### src/rtl/controlador_atributos_param.sv
// Pet attribute controller: three saturating attributes updated once per
// prescaled tick from the one-hot activity state, plus a grace-period health FSM.
module controlador_atributos_param #(
   parameter int unsigned W           = 8,
   parameter int unsigned MAX_VAL     = 100,
   parameter int unsigned RATE_UP     = 7,
   parameter int unsigned RATE_DOWN   = 1,
   parameter int unsigned TICK_PERIOD = 50000000,
   parameter int unsigned LIMIAR      = 10,
   parameter int unsigned GRACE_TICKS = 3,
   parameter int unsigned INIT_FOME   = 80,
   parameter int unsigned INIT_FELIC  = 70,
   parameter int unsigned INIT_SONO   = 50
) (
   input  logic         clk,
   input  logic         rst,
   input  logic [3:0]   estado,
   output logic [W-1:0] fome,
   output logic [W-1:0] felicidade,
   output logic [W-1:0] sono,
   output logic         atualizou,
   output logic         alerta,
   output logic         morreu
);

   localparam int unsigned CntW = (TICK_PERIOD > 1) ? $clog2(TICK_PERIOD) : 1;
   localparam int unsigned GrcW = $clog2(GRACE_TICKS + 1);

   localparam logic [CntW-1:0] CntLast   = CntW'(TICK_PERIOD - 1);
   localparam logic [W:0]      MaxE      = (W+1)'(MAX_VAL);
   localparam logic [W:0]      UpThrE    = (W+1)'(MAX_VAL - RATE_UP);
   localparam logic [W:0]      UpE       = (W+1)'(RATE_UP);
   localparam logic [W:0]      DnE       = (W+1)'(RATE_DOWN);
   localparam logic [W:0]      LimE      = (W+1)'(LIMIAR);
   localparam logic [GrcW:0]   GraceE    = (GrcW+1)'(GRACE_TICKS);

   typedef enum logic [1:0] {StVivo, StAlerta, StMorto} saude_e;

   // Saturating step up; arithmetic in W+1 bits so nothing wraps.
   function automatic logic [W-1:0] sobe(input logic [W-1:0] v);
      logic [W:0] e;
      e = {1'b0, v};
      if (e >= UpThrE) e = MaxE;
      else             e = e + UpE;
      return e[W-1:0];
   endfunction

   // Saturating step down towards zero.
   function automatic logic [W-1:0] desce(input logic [W-1:0] v);
      logic [W:0] e;
      e = {1'b0, v};
      if (e <= DnE) e = '0;
      else          e = e - DnE;
      return e[W-1:0];
   endfunction

   logic [CntW-1:0] cnt_q, cnt_d;
   logic [GrcW-1:0] grace_q, grace_d;
   logic [W-1:0]    fome_q, fome_d, felic_q, felic_d, sono_q, sono_d;
   logic            atualizou_q, atualizou_d;
   saude_e          estado_q, estado_d;

   logic            tick;
   logic            crit;
   logic [GrcW:0]   grace_inc;

   // State register with synchronous reset.
   always_ff @(posedge clk) begin
      if (rst) begin
         cnt_q       <= '0;
         grace_q     <= '0;
         fome_q      <= W'(INIT_FOME);
         felic_q     <= W'(INIT_FELIC);
         sono_q      <= W'(INIT_SONO);
         atualizou_q <= 1'b0;
         estado_q    <= StVivo;
      end else begin
         cnt_q       <= cnt_d;
         grace_q     <= grace_d;
         fome_q      <= fome_d;
         felic_q     <= felic_d;
         sono_q      <= sono_d;
         atualizou_q <= atualizou_d;
         estado_q    <= estado_d;
      end
   end

   // Prescaler, attribute update and health FSM next-state.
   always_comb begin
      cnt_d       = (cnt_q == CntLast) ? '0 : cnt_q + CntW'(1);
      tick        = (cnt_q == CntLast) && (estado_q != StMorto);
      fome_d      = fome_q;
      felic_d     = felic_q;
      sono_d      = sono_q;
      grace_d     = grace_q;
      estado_d    = estado_q;
      atualizou_d = tick;
      crit        = 1'b0;
      grace_inc   = {1'b0, grace_q} + (GrcW+1)'(1);

      if (tick) begin
         case (estado)
            4'b0001: begin
               sono_d  = sobe(sono_q);
               fome_d  = desce(fome_q);
               felic_d = desce(felic_q);
            end
            4'b0010: begin
               fome_d  = sobe(fome_q);
               felic_d = desce(felic_q);
            end
            4'b0100: begin
               felic_d = sobe(felic_q);
            end
            default: begin
               fome_d  = desce(fome_q);
               felic_d = desce(felic_q);
               sono_d  = desce(sono_q);
            end
         endcase

         // Health is judged on the values being written this edge.
         crit = ({1'b0, fome_d} <= LimE) || ({1'b0, felic_d} <= LimE) ||
                ({1'b0, sono_d} <= LimE);

         if (!crit) begin
            grace_d  = '0;
            estado_d = StVivo;
         end else if (grace_inc >= GraceE) begin
            estado_d = StMorto;
         end else begin
            grace_d  = grace_inc[GrcW-1:0];
            estado_d = StAlerta;
         end
      end
   end

   // Outputs come straight from registers.
   always_comb begin
      fome       = fome_q;
      felicidade = felic_q;
      sono       = sono_q;
      atualizou  = atualizou_q;
      alerta     = (estado_q == StAlerta);
      morreu     = (estado_q == StMorto);
   end

endmodule

### config.mk
export PLATFORM = asap7
export DESIGN_NAME = controlador_atributos_param
export DESIGN_NICKNAME = d
export VERILOG_FILES = /design/src/rtl/controlador_atributos_param.sv
export SDC_FILE = /design/constraint.sdc
export NUM_CORES = 1
export LEC_CHECK = 0
export ABC_AREA = 1
export BUFFER_PORTS_ARGS = -buffer_cell BUFx2_ASAP7_75t_R
export CAP_MARGIN = 5
export CORE_AREA = 1 1 12.5 12.7
export CORNER = BC
export DETAILED_ROUTE_END_ITERATION = 8
export DIE_AREA = 0 0 13.5 13.7
export GPL_TIMING_DRIVEN = 1
export REMOVE_ABC_BUFFERS = 1
export SLEW_MARGIN = 5
export SYNTH_ARGS = -nofsm -noshare
export SYNTH_HDL_FRONTEND = slang
export SYNTH_SLANG_ARGS = --single-unit
### constraint.sdc
# times in ps, capacitances in fF
create_clock -name clk -period 520 [get_ports clk]
set_clock_uncertainty 5 [all_clocks]
set_input_delay 104 -clock clk [delete_from_list [all_inputs] [get_ports clk]]
set_output_delay 104 -clock clk [all_outputs]
set_load 0.5 [all_outputs]
Word level (Yosys, flattened, before mapping)
Cells that the tools add are included.
{ "totals": {"wordCells": 55, "regBits": 55, "out_inout_bits": 27, "input_bits": 6} }
{ "op_classes": {"muxes": 16, "addsub": 8, "order_cmp": 10, "n_reduce_logical": 6, "n_eq_ne": 8} }
{ "op_table": {"columns": ["operator", "count"], "rows": [
  ["$mux W8", 10],
  ["$pmux W8 S2", 2],
  ["$add A26 B1 Y26 const B", 1],
  ["$eq A26 B26 Y1 const B", 1],
  ["$add A8 B3 Y8 const B", 3],
  ["$ge A8 B7 Y1 const B", 3],
  ["$le A8 B1 Y1 const B", 3],
  ["$le A8 B4 Y1 const B", 3],
  ["$sub A8 B1 Y8 const B", 3],
  ["$mux W2", 4],
  ["$eq A4 B1 Y1 const B", 1],
  ["$eq A4 B2 Y1 const B", 1],
  ["$eq A4 B3 Y1 const B", 1],
  ["$ne A2 B2 Y1 const B", 2],
  ["$reduce_or A2 Y1", 2],
  ["$add A2 B1 Y3 const B", 1],
  ["$ge A3 B2 Y1 const B", 1],
  ["$eq A2 B1 Y1 const B", 1],
  ["$eq A2 B2 Y1 const B", 1],
  ["$logic_or A1 B1 Y1", 2],
  ["$reduce_and A2 Y1", 1],
  ["$logic_and A1 B1 Y1", 1]
]} }

Longest topological paths before layout
Gate-level depths: netlist of the first run.
{ "logic_depth": {"ltp_word": 9, "depth_mapped": 14, "ltp_nobuf": 14} }

Worst setup path before layout of the first run
No wires, ideal clock.
{ "synth_timing": {"kind": "input -> register", "startpoint": "input port estado[3]", "endpoint": "register estado_q[1]", "arrival_ps": 280.4, "t_required_ps": 499.8, "slack_ps": 219.4, "n_path_buf": 0, "stages": 12, "cell_sequence": "NOR2x2 > INVx1 > NOR2x2 > NOR2x2 > NAND2x2 > NAND2x1 > AOI21x1 > OAI21x1 > NAND2x1 > AOI21x1 > NAND3x1 > AND3x2"} }
{ "synth_via": {"elab_chain_cells": 7, "elab_cells_between_ends": 16, "cone_classes": "3 x order compare; 3 x eq/ne; 7 x mux; 3 x reduce/logical"} }
{ "synth_lines": {"columns": ["item", "line", "rtl"], "rows": [
  ["start, declared", "17", "input logic [3:0] estado,"],
  ["$eq A4 B3 Y1 / $eq A4 B2 Y1 (equally long branches)", "102", "case (estado)"],
  ["$reduce_or A2 Y1 (no line), or another cell as far along", null, null],
  ["$pmux W8 S2 / $mux W8 (equally long branches)", "102, 101", null],
  ["$mux W8 / $le A8 B4 Y1 (equally long branches)", "101, 123", null],
  ["$le A8 B4 Y1 / $logic_or A1 B1 Y1 (equally long branches)", "124, 123", null],
  ["$logic_or A1 B1 Y1 *", "123", "crit = ({1'b0, fome_d} <= LimE) || ({1'b0, felic_d} <= LimE) ||"],
  ["$mux W2 *", "126", "if (!crit) begin"],
  ["end signal, assigned", "76", "estado_q <= StVivo;"],
  ["end signal, assigned", "84", "estado_q <= estado_d;"],
  ["end, declared", "61", "saude_e estado_q, estado_d;"]
]} }
Every way passes the cells marked *; elsewhere a longest branch is shown, timed or not. The select of a mux whose other input is x is not followed.
A chain may end at the register's enable or synchronous reset.

Worst setup path after layout of the first run
{ "layout_timing": {"startpoint": "input port estado[0]", "endpoint": "register grace_q[1]"} }
{ "layout_via": {"elab_chain_cells": 8, "elab_cells_between_ends": 18, "cone_classes": "3 x order compare; 4 x eq/ne; 7 x mux; 4 x reduce/logical"} }
{ "layout_lines": {"columns": ["item", "line", "rtl"], "rows": [
  ["$eq A4 B3 Y1 / $eq A4 B2 Y1 (equally long branches)", "102", null],
  ["$reduce_or A2 Y1 (no line), or another cell as far along", null, null],
  ["$pmux W8 S2 / $mux W8 (equally long branches)", "102, 101", null],
  ["$mux W8 / $le A8 B4 Y1 (equally long branches)", "101, 123", null],
  ["$le A8 B4 Y1 / $logic_or A1 B1 Y1 (equally long branches)", "124, 123", null],
  ["$logic_or A1 B1 Y1 *", "123", null],
  ["$ne A2 B2 Y1 (no line)", null, null],
  ["$reduce_and A2 Y1 (no line)", null, null],
  ["end signal, assigned", "79", "grace_q <= grace_d;"],
  ["end, declared", "58", "logic [GrcW-1:0] grace_q, grace_d;"]
]} }
Marks and branches as above.

==> results of run 1 <==
[cell type report]
class	instances	area, um^2	area share
clock buffers	5	0.510	0.00831
repair buffers	32	2.33	0.0380
well taps	86	2.51	0.0408
flip-flops and latches	55	16.0	0.261
multi-input cells	327	36.1	0.588
clock inverters	2	0.219	0.00356
inverters	80	3.70	0.0603
[worst max-delay path, delay by kind of cell]
| family | cells | cell delay (ps) |
|---|---|---|
| AND/OR/NAND/NOR | 10 | 179 |
| buffers and inverters | 3 | 31 |
| AO/OA/AOI/OAI | 1 | 10 |
[sequential cells by signal, indices dropped and copies added (netlist names)]
register	flops
grace_q	2
sono	8
felicidade	8
atualizou	1
estado_q	2
fome	8
cnt_q	26
[stage by stage]
step                      power [mW]  setup WS [ps]  hold slack, ps  instance area, um^2  instances
after floorplan                0.184            205            30.1                 55.9        462
after global placement         0.187            174            31.4                 60.7        580
after detailed placement       0.188            171            31.3                 60.7        580
after CTS                      0.267            225            32.0                 61.4        587
after global routing           0.272            217            34.4                 61.4        587
final                          0.265            226            31.7                 61.4        587
[worst max path at each step]
stage | startpoint | end | slack, ps | cells past startpoint
after floorplan | estado[0] | grace_q[1] | 205 | 13
after global placement | estado[0] | grace_q[1] | 174 | 14
after detailed placement | estado[0] | grace_q[1] | 171 | 14
after CTS | estado[0] | grace_q[1] | 225 | 14
after global routing | estado[0] | grace_q[1] | 217 | 14
final | estado[0] | grace_q[1] | 226 | 14
[kinds of logic after synthesis]
family / Yosys count / synth area share
compound gates: 104 / 0.214
xor+xnor: 16 / 0.0446
buf+inv: 100 / 0.0923
flops: 55 / 0.279
simple gates: 207 / 0.370
[cells in the mapped netlist, drive strengths merged, types with 2 or more instances]
library cell and count:
OA211 4, XOR2 14, OA22 5, NAND3 12, DFFHQN 55, NOR3 5, BUF 20, AOI21 26
AO22 6, INV 80, AOI22 5, OAI21 28, OAI22 9, AND4 2, NAND2 69, OA21 8
AND2 16, AND5 4, XNOR2 2, NOR2 63, AND3 34, AO21 13
[power by group through the flow]
stage | sequential, mW | combinational (mW) | clock, mW
2_1_floorplan | 0.166 | 0.0176 | 0
3_3_place_gp | 0.166 | 0.0212 | 0
6_report | 0.160 | 0.0212 | 0.0839
3_5_place_dp | 0.166 | 0.0213 | 0
5_1_grt | 0.160 | 0.0223 | 0.0901
4_1_cts | 0.160 | 0.0214 | 0.0858
[metal layers]
| metal | GRT usage | vias to the layer above |
|---|---|---|
| M7 | 0 | - |
| M6 | 0 | 0 |
| M5 | 0.0152 | 0 |
| M4 | 0.0174 | 25 |
| M3 | 0.141 | 130 |
| M2 | 0.155 | 2054 |
| M1 | - | 1585 |
[placed cells by master (no fill, tap or decap)]
cell type	n
OR4x1	1
NOR2x2	11
OA211x2	4
AO21x1	13
OAI21x1	28
XOR2x2	14
INVx1	67
AND3x1	28
INVx3	1
AOI22x1	5
AND3x2	6
NAND2x1	53
INVx6	1
XNOR2x2	2
OA22x2	5
AND4x1	2
OAI22x1	9
NAND2x2	16
OR3x1	1
INVx2	12
OA21x2	8
AOI21x1	26
BUFx2	32
AND5x1	4
AND2x2	14
AND2x4	2
NOR2x1	52
NAND3x1	12
INVx5	1
NOR3x1	5
DFFHQNx1	55
AO22x1	6
BUFx4	5
==> results.yml, run 1 <==
grt:
  grt_start_max_net_pins: 18
  grt_pass1_vias: 3729
  grt_pass1_wl_mm: 1.67
  grtUsageTotal: 0.0680
  overflow: 0
yosys:
  yosys.area.top_type_share: 0.279
  syn_avg_cell_area_um2: 0.119
  synth-seq-area-share: 0.279
  synth_cells: 482
  synthDistinctLibCells: 32
  yosysTopAreaCell: "DFFHQNx1"
  ys_async_sr_fraction: 0
  yosys_warnings: 1
  synth-main-ff-cell: "DFFHQNx1"
  synth-seq-cells: 55
  netlist_area_um2: 57.5
  synth_area_leaders: "DFFHQNx1 28%, NAND2x1 8.1%, NOR2x1 7.9%"
run:
  maxCapViolCount: 0
hold_path:
  whs_endpoint: "cnt_q[19]"
  hp-start: "cnt_q[19]"
  hold_class: "flop to flop"
  holdPathStages: 1
pwr:
  ir_worst_vdd_mv: 1.66
  p_switching_uw: 72.6
  internal_power_uw: 192
  p_sw_frac: 0.274
  powerDensity_mw_per_mm2: 4310
  clkPwrFrac: 0.317
  comb_power_share: 0.080
  seqPwrFrac: 0.603
  power.leakage_nw: 39.7
floorplan:
  io_pins: 33
  die_area_um2: 185
  die_x_um: 13.5
  row_count: 43
  die_y_um: 13.7
  core_um2: 133
  initial_utilization: 0.432
routing:
  wirelength_um: 974
  num_vias: 3794
  drt-m2-wl_um: 413
  wl_m4_um: 54
  dr.pass1.iters: 3
  m3WireLength_um: 488
  drc: 0
  via_per_inst: 6.46
  wl_per_cell_um: 1.66
  drt_iter0_markers: 51
  antenna_left: 0
  top_layer: "M5"
final_layout:
  insertedDiodeCount: 0
  nets: 507
  fillers: 750
  drive_gt1_frac: 0.267
  fin_util: 0.462
  area_delta_synth_final_pct: 6.90
timing:
  max_slew_margin: 0.753
  setup_viol: 0
  final-hold-violation-count: 0
  worst_slew_pin_slew_ps: 79.1
  period_minus_slack_ps: 294
  fmaxAchievable_mhz: 3400
  setup_tns_ps: 0
  fin_crit_sh: 0.566
  rsz0062_at_grt: "no"
  slew_violations: 0
setup_path:
  rr_worst_depth: 11
  crit_chain: "BUFx2, INVx2, NAND2x2, INVx2, NAND2x2, NAND2x2, NOR2x2, NAND2x1, AND3x2, OAI21x1, NAND2x1, NAND2x1, NAND3x1, AND3x2"
  critPathMaxFanout: 13
  r2r_slack_ps: 252
  cp-end-kind: "flop"
  cp_slowest_cell: "NAND2x2"
  crit_required_ps: 553
  r2r-start: "cnt_q[0]"
  crit_path_max_incr_delay_ps: 28
  critPathArrivalTime_ps: 327
  timing.rr.end: "felicidade[2]"
  critPathLaunchType: "input port"
  worstSetupPathType: "input port to flop"
clocking:
  cts_resized: 0
  cts_made_buffers: 5
  cts_root_buf: "BUFx4"
  cts_sinks: 55
  post-cts-setup-buffers: 0
  clk_latency_ps: 46
  clk_pin_slew_ps: 24
  cts_tree: "built"
  cts_buffer_depth: 2
  h-tree-depth: 2
  ctsHoldBuffers: 0
placed_design:
  gp_congestion: 0.520
  port_buffers: 32
  place_hpwl_um: 767
outcome:
  status: "finished clean"
Power figures use the tool's default switching activity.
==> run 2: changes to the inputs <==
ABC_AREA = 0   (was 1)
CORE_AREA = 1 1 12 12.2   (was 1 1 12.5 12.7)
DIE_AREA = 0 0 13 13.2   (was 0 0 13.5 13.7)
clock period = 290 ps   (was 520 ps; I/O delays follow)
==> run 2 against run 1 <==
Against the previous run:
- non-clock buffer count up 26
- cell count is 3.7% lower
- routed wire length up 12%
- via count grew 7.9%
- area after synthesis fell by 7.3%
- core utilization rose by 3.1 points
- combinational power grew 120%
- flip-flop and latch count unchanged
- clock power increased by 140%
- critical path type is now flop to flop
- critical endpoint is now cnt_q[22]
==> results.yml, run 2 <==
outcome:
  status: "finished clean"
setup_path:
  crit_chain: "OR5x2, OR3x2, OR3x2, OR3x2, OR4x2, OR3x1, NAND2x1, AND3x2"
  cp_slowest_cell: "DFFHQNx1"
  crit_buf_inv: 0
  crit_required_ps: 328
  crit_path_max_incr_delay_ps: 45
  critPathArrivalTime_ps: 310
  cp-end-kind: "flop"
  rr_worst_depth: 8
  r2r_slack_ps: 17
  critPathMaxFanout: 7
  path_delay_family: "simple AND/OR/NAND/NOR gates"
  worstSetupPathType: "flop to flop"
  critPathLaunchType: "flop"
  r2r-start: "cnt_q[3]"
  crit_top_cell: "OR3x2"
  timing.rr.end: "cnt_q[22]"
yosys:
  yosysTopAreaCell: "DFFHQNx1"
  netlist_area_um2: 53.3
  synth_cells: 443
  yosys.area.top_type_share: 0.301
  synth-seq-cells: 55
  yosys_warnings: 1
  syn_avg_cell_area_um2: 0.120
  synth-main-ff-cell: "DFFHQNx1"
  synth_area_leaders: "DFFHQNx1 30%, NAND2x1 7.9%, AND3x1 6.9%"
  synth-seq-area-share: 0.301
  ys_async_sr_fraction: 0
  synthDistinctLibCells: 42
  synthTopCellsByCount: "55 x DFFHQNx1, 48 x NAND2x1, 44 x INVx1"
  yosysMostFrequentCell: "DFFHQNx1"
grt:
  busiest_layer: "M2"
  use_m3: 0.162
  grtUsageTotal: 0.0788
  grt_start_max_net_pins: 22
  m2_usage: 0.182
  overflow: 0
  grt_use_m4: 0.0179
  grt_pass1_wl_mm: 1.79
  grt_pass1_vias: 3885
clocking:
  cts_buffer_depth: 2
  ctsHoldBuffers: 0
  h-tree-depth: 2
  cts_made_buffers: 5
  cts_root_buf: "BUFx4"
  cts_resized: 0
  clk_pin_slew_ps: 26
  cts_sinks: 55
  cts_tree: "built"
  post-cts-setup-buffers: 0
  clk_latency_ps: 48
timing:
  fin_crit_sh: 0.940
  setup_tns_ps: 0
  setup_viol: 0
  max_slew_margin: 0.702
  rsz0062_at_grt: "no"
  final-hold-violation-count: 0
  fmaxAchievable_mhz: 3670
  worst_slew_pin_slew_ps: 95.3
  period_minus_slack_ps: 273
  slew_violations: 0
final_layout:
  insertedDiodeCount: 0
  fin_util: 0.493
  area_delta_synth_final_pct: 12.2
  layout_common_cells: "55 x DFFHQNx1, 48 x NAND2x1, 44 x INVx1"
  drive_gt1_frac: 0.321
  final_common_cell: "DFFHQNx1"
  final_area_um2: 59.8
  nets: 488
  stdcell_count: 565
  largest_register_ffs: 26
  regMostFlops: "cnt_q"
run:
  maxCapViolCount: 0
routing:
  drc: 0
  antenna_left: 0
  num_vias: 4092
  wirelength_mm: 1.09
  wl_per_cell_um: 1.93
  drt_iter0_markers: 74
  dr.pass1.iters: 4
  via_per_inst: 7.24
floorplan:
  die_y_um: 13.2
  core_um2: 121
  io_pins: 33
  row_count: 41
  die_area_um2: 172
  initial_utilization: 0.439
  die_x_um: 13
pwr:
  power.leakage_nw: 41.8
  ir_worst_vdd_mv: 5.54
  powerDensity_mw_per_mm2: 8920
hold_path:
  hold_class: "input port to flop"
  holdPathStages: 2
  whs_endpoint: "fome[1]"
  hp-start: "rst"
placed_design:
  place_inst: 557
  place_hpwl_um: 823
  gp_congestion: 0.537
  place_area_um2: 58.6
  port_buffers: 32
run 2: cell types whose count changed after synthesis, moves of 14 or more:
cell     delta
AND3x1     +14
NOR2x1     -39
AOI21x1    -20
BUFx2      +14
OAI21x1    -20
NAND2x2    -16
INVx1      -23
AO21x1     +21
OR3x1      +19
run 2: per-stage QoR:
stage	hold slack, ps	total power, mW	setup WS (ps)
after floorplan	34.9	0.331	-6.62
after global placement	39.9	0.345	5.19
after detailed placement	39.7	0.345	2.79
after CTS	36.2	0.537	18.2
after global routing	37.0	0.547	10.7
final	36.6	0.534	17.5
run 2: how the worst max path moves through the flow:
stage                     slack [ps]  startpoint  depth (start not counted)          end
after floorplan                   -7    cnt_q[0]                          8    cnt_q[22]
after global placement             5   estado[1]                          9  estado_q[1]
after detailed placement           3   estado[1]                          9  estado_q[1]
after CTS                         18    cnt_q[3]                          8    cnt_q[22]
after global routing              11    cnt_q[3]                          8    cnt_q[22]
final                             17    cnt_q[3]                          8    cnt_q[22]
run 2: power by group:
group	switching, mW	leakage [nW]	internal, mW
Combinational	0.0255	32.1	0.0209
Sequential	0.00138	8.73	0.286
Clock	0.101	1.01	0.0988
run 2: cells by family (layout without fill, tap and decap cells):
family                    count (synthesis)  after routing  share of synthesized area
DFF                                      55             55                      0.301
and+or+nand+nor                         194            194                      0.341
xor gates and xnor gates                 10             10                     0.0304
buffers and inverters                    70            110                     0.0717
AOI/OAI and AO/OA                       114            114                      0.257
run 2: cell type report:
cell class / count / area, um^2
inverter: 44 / 1.92
clock inverter: 1 / 0.102
sequential: 55 / 16.0
timing repair buffer: 58 / 4.84
tap: 82 / 2.39
multi-input combinational: 318 / 33.4
fill: 663 / 61.5
clock buffer: 7 / 1.06
run 2: layer usage:
layer	up-vias	routed length (um)
M7	-	0
M5	0	24
M1	1654	-
M4	31	68
M6	0	0
M2	2242	445
M3	165	550
==> run 3: changes to the inputs <==
CELL_PAD_IN_SITES_DETAIL_PLACEMENT = 1   (was not set)
CELL_PAD_IN_SITES_GLOBAL_PLACEMENT = 1   (was not set)
CTS_BUF_LIST = BUFx8_ASAP7_75t_R BUFx16f_ASAP7_75t_R   (was not set)
PLACE_DENSITY_LB_ADDON = 0.1   (was not set)
TNS_END_PERCENT = 20   (was not set)
==> run 3 against run 2 <==
Against the previous run:
- critical path depth unchanged
- setup slack gained 0.99 ps
- die area unchanged
- design area fell by 0.12%
- clock power down 5%
- sequential share of layout area about the same
- critical path type unchanged
- critical endpoint unchanged
- highest routed layer unchanged
==> results.yml, run 3 (same netlist as run 2, synthesis figures left out) <==
timing:
  max_slew_margin: 0.714
  fin_ws_ps: 18.4
  slew_violations: 0
  fin_crit_sh: 0.936
  final-hold-violation-count: 0
  fmaxAchievable_mhz: 3680
  period_minus_slack_ps: 272
  setup_tns_ps: 0
  setup_viol: 0
  worst_slew_pin_slew_ps: 91.5
  rsz0062_at_grt: "no"
setup_path:
  crit_required_ps: 318
  critPathLaunchType: "flop"
  worstSetupPathType: "flop to flop"
  cp-end-kind: "flop"
  critPathMaxFanout: 7
  critPathArrivalTime_ps: 300
outcome:
  status: "finished clean"
clocking:
  cts_buffer_depth: 2
  clk_pin_slew_ps: 16
  cts_sinks: 55
  h-tree-depth: 2
  clk_latency_ps: 40
  cts_resized: 0
  ctsHoldBuffers: 0
  post-cts-setup-buffers: 0
  cts_root_buf: "BUFx8"
  cts_tree: "built"
  cts_made_buffers: 5
routing:
  drt_iter0_markers: 74
  wirelength_mm: 1.18
  drc: 0
  dr.pass1.iters: 4
  wl_per_cell_um: 2.08
  via_per_inst: 7.20
  num_vias: 4076
  antenna_left: 0
floorplan:
  io_pins: 33
  initial_utilization: 0.439
  die_x_um: 13
  die_y_um: 13.2
  core_um2: 121
  die_area_um2: 172
  row_count: 41
final_layout:
  final_common_cell: "DFFHQNx1"
  nets: 489
  insertedDiodeCount: 0
  layout_common_cells: "55 x DFFHQNx1, 48 x NAND2x1, 45 x INVx1"
  drive_gt1_frac: 0.320
  regMostFlops: "cnt_q"
  area_delta_synth_final_pct: 12.1
  largest_register_ffs: 26
  fillers: 876
  fin_util: 0.492
grt:
  grt_start_max_net_pins: 22
  overflow: 0
  grtUsageTotal: 0.0849
  grt_pass1_wl_mm: 1.91
  grt_pass1_vias: 3977
run:
  maxCapViolCount: 0
placed_design:
  port_buffers: 32
  place_hpwl_um: 907
  place_ws_ps: 2.26
  gp_congestion: 0.536
pwr:
  powerDensity_mw_per_mm2: 8770
  ir_worst_vdd_mv: 5.00
  power.leakage_nw: 41.8
hold_path:
  hold_class: "input port to flop"
run 3: metrics by stage:
step	power, mW	instances	cell area [um^2]	hold slack, ps
after floorplan	0.331	417	51.4	34.9
after global placement	0.345	558	58.6	39.3
after detailed placement	0.345	558	58.6	38.4
after CTS	0.529	566	59.7	32.7
after global routing	0.538	566	59.7	34.0
final	0.524	566	59.7	33.6
run 3: per-layer routing:
layer	routed length (um)	part of all wire	track usage	vias up
M7	0	0	0	-
M6	0	0	0	0
M5	24	0.020	0.0179	0
M4	54	0.046	0.0215	28
M3	611	0.52	0.176	128
M2	489	0.41	0.196	2264
M1	-	-	-	1656
run 3: cell type report:
type                            instances  area [um^2]  area share
Multi-Input combinational cell        318         33.4       0.560
Tap cell                               82         2.39      0.0400
Timing Repair Buffer                   59         4.81      0.0805
Sequential cell                        55         16.0       0.268
Inverter                               44         1.92      0.0322
Clock buffer                            5        0.875      0.0146
Clock inverter                          3        0.248     0.00415
run 3: worst max-delay path, stage by stage (launching register included):
cell	delay, ps
DFFHQNx1	43
OR5x2	42
OR3x2	26
OR3x2	25
OR3x2	25
OR4x2	40
OR3x1	27
NAND2x1	9
AND3x2	20
run 3: final timing paths:
path         startpoint         to  slack (ps)  cells after the start
max reg2reg    cnt_q[3]  cnt_q[22]          18                      8
min                 rst    fome[7]          34                      2
max            cnt_q[3]  cnt_q[22]          18                      8
min reg2reg     fome[7]    fome[7]          39                      1
run 3: where the power goes:
| group | leakage, nW | switching, mW | internal (mW) |
|---|---|---|---|
| clock | 0.940 | 0.104 | 0.0851 |
| combinational | 32.1 | 0.0259 | 0.0204 |
| sequential | 8.73 | 0.00138 | 0.287 |
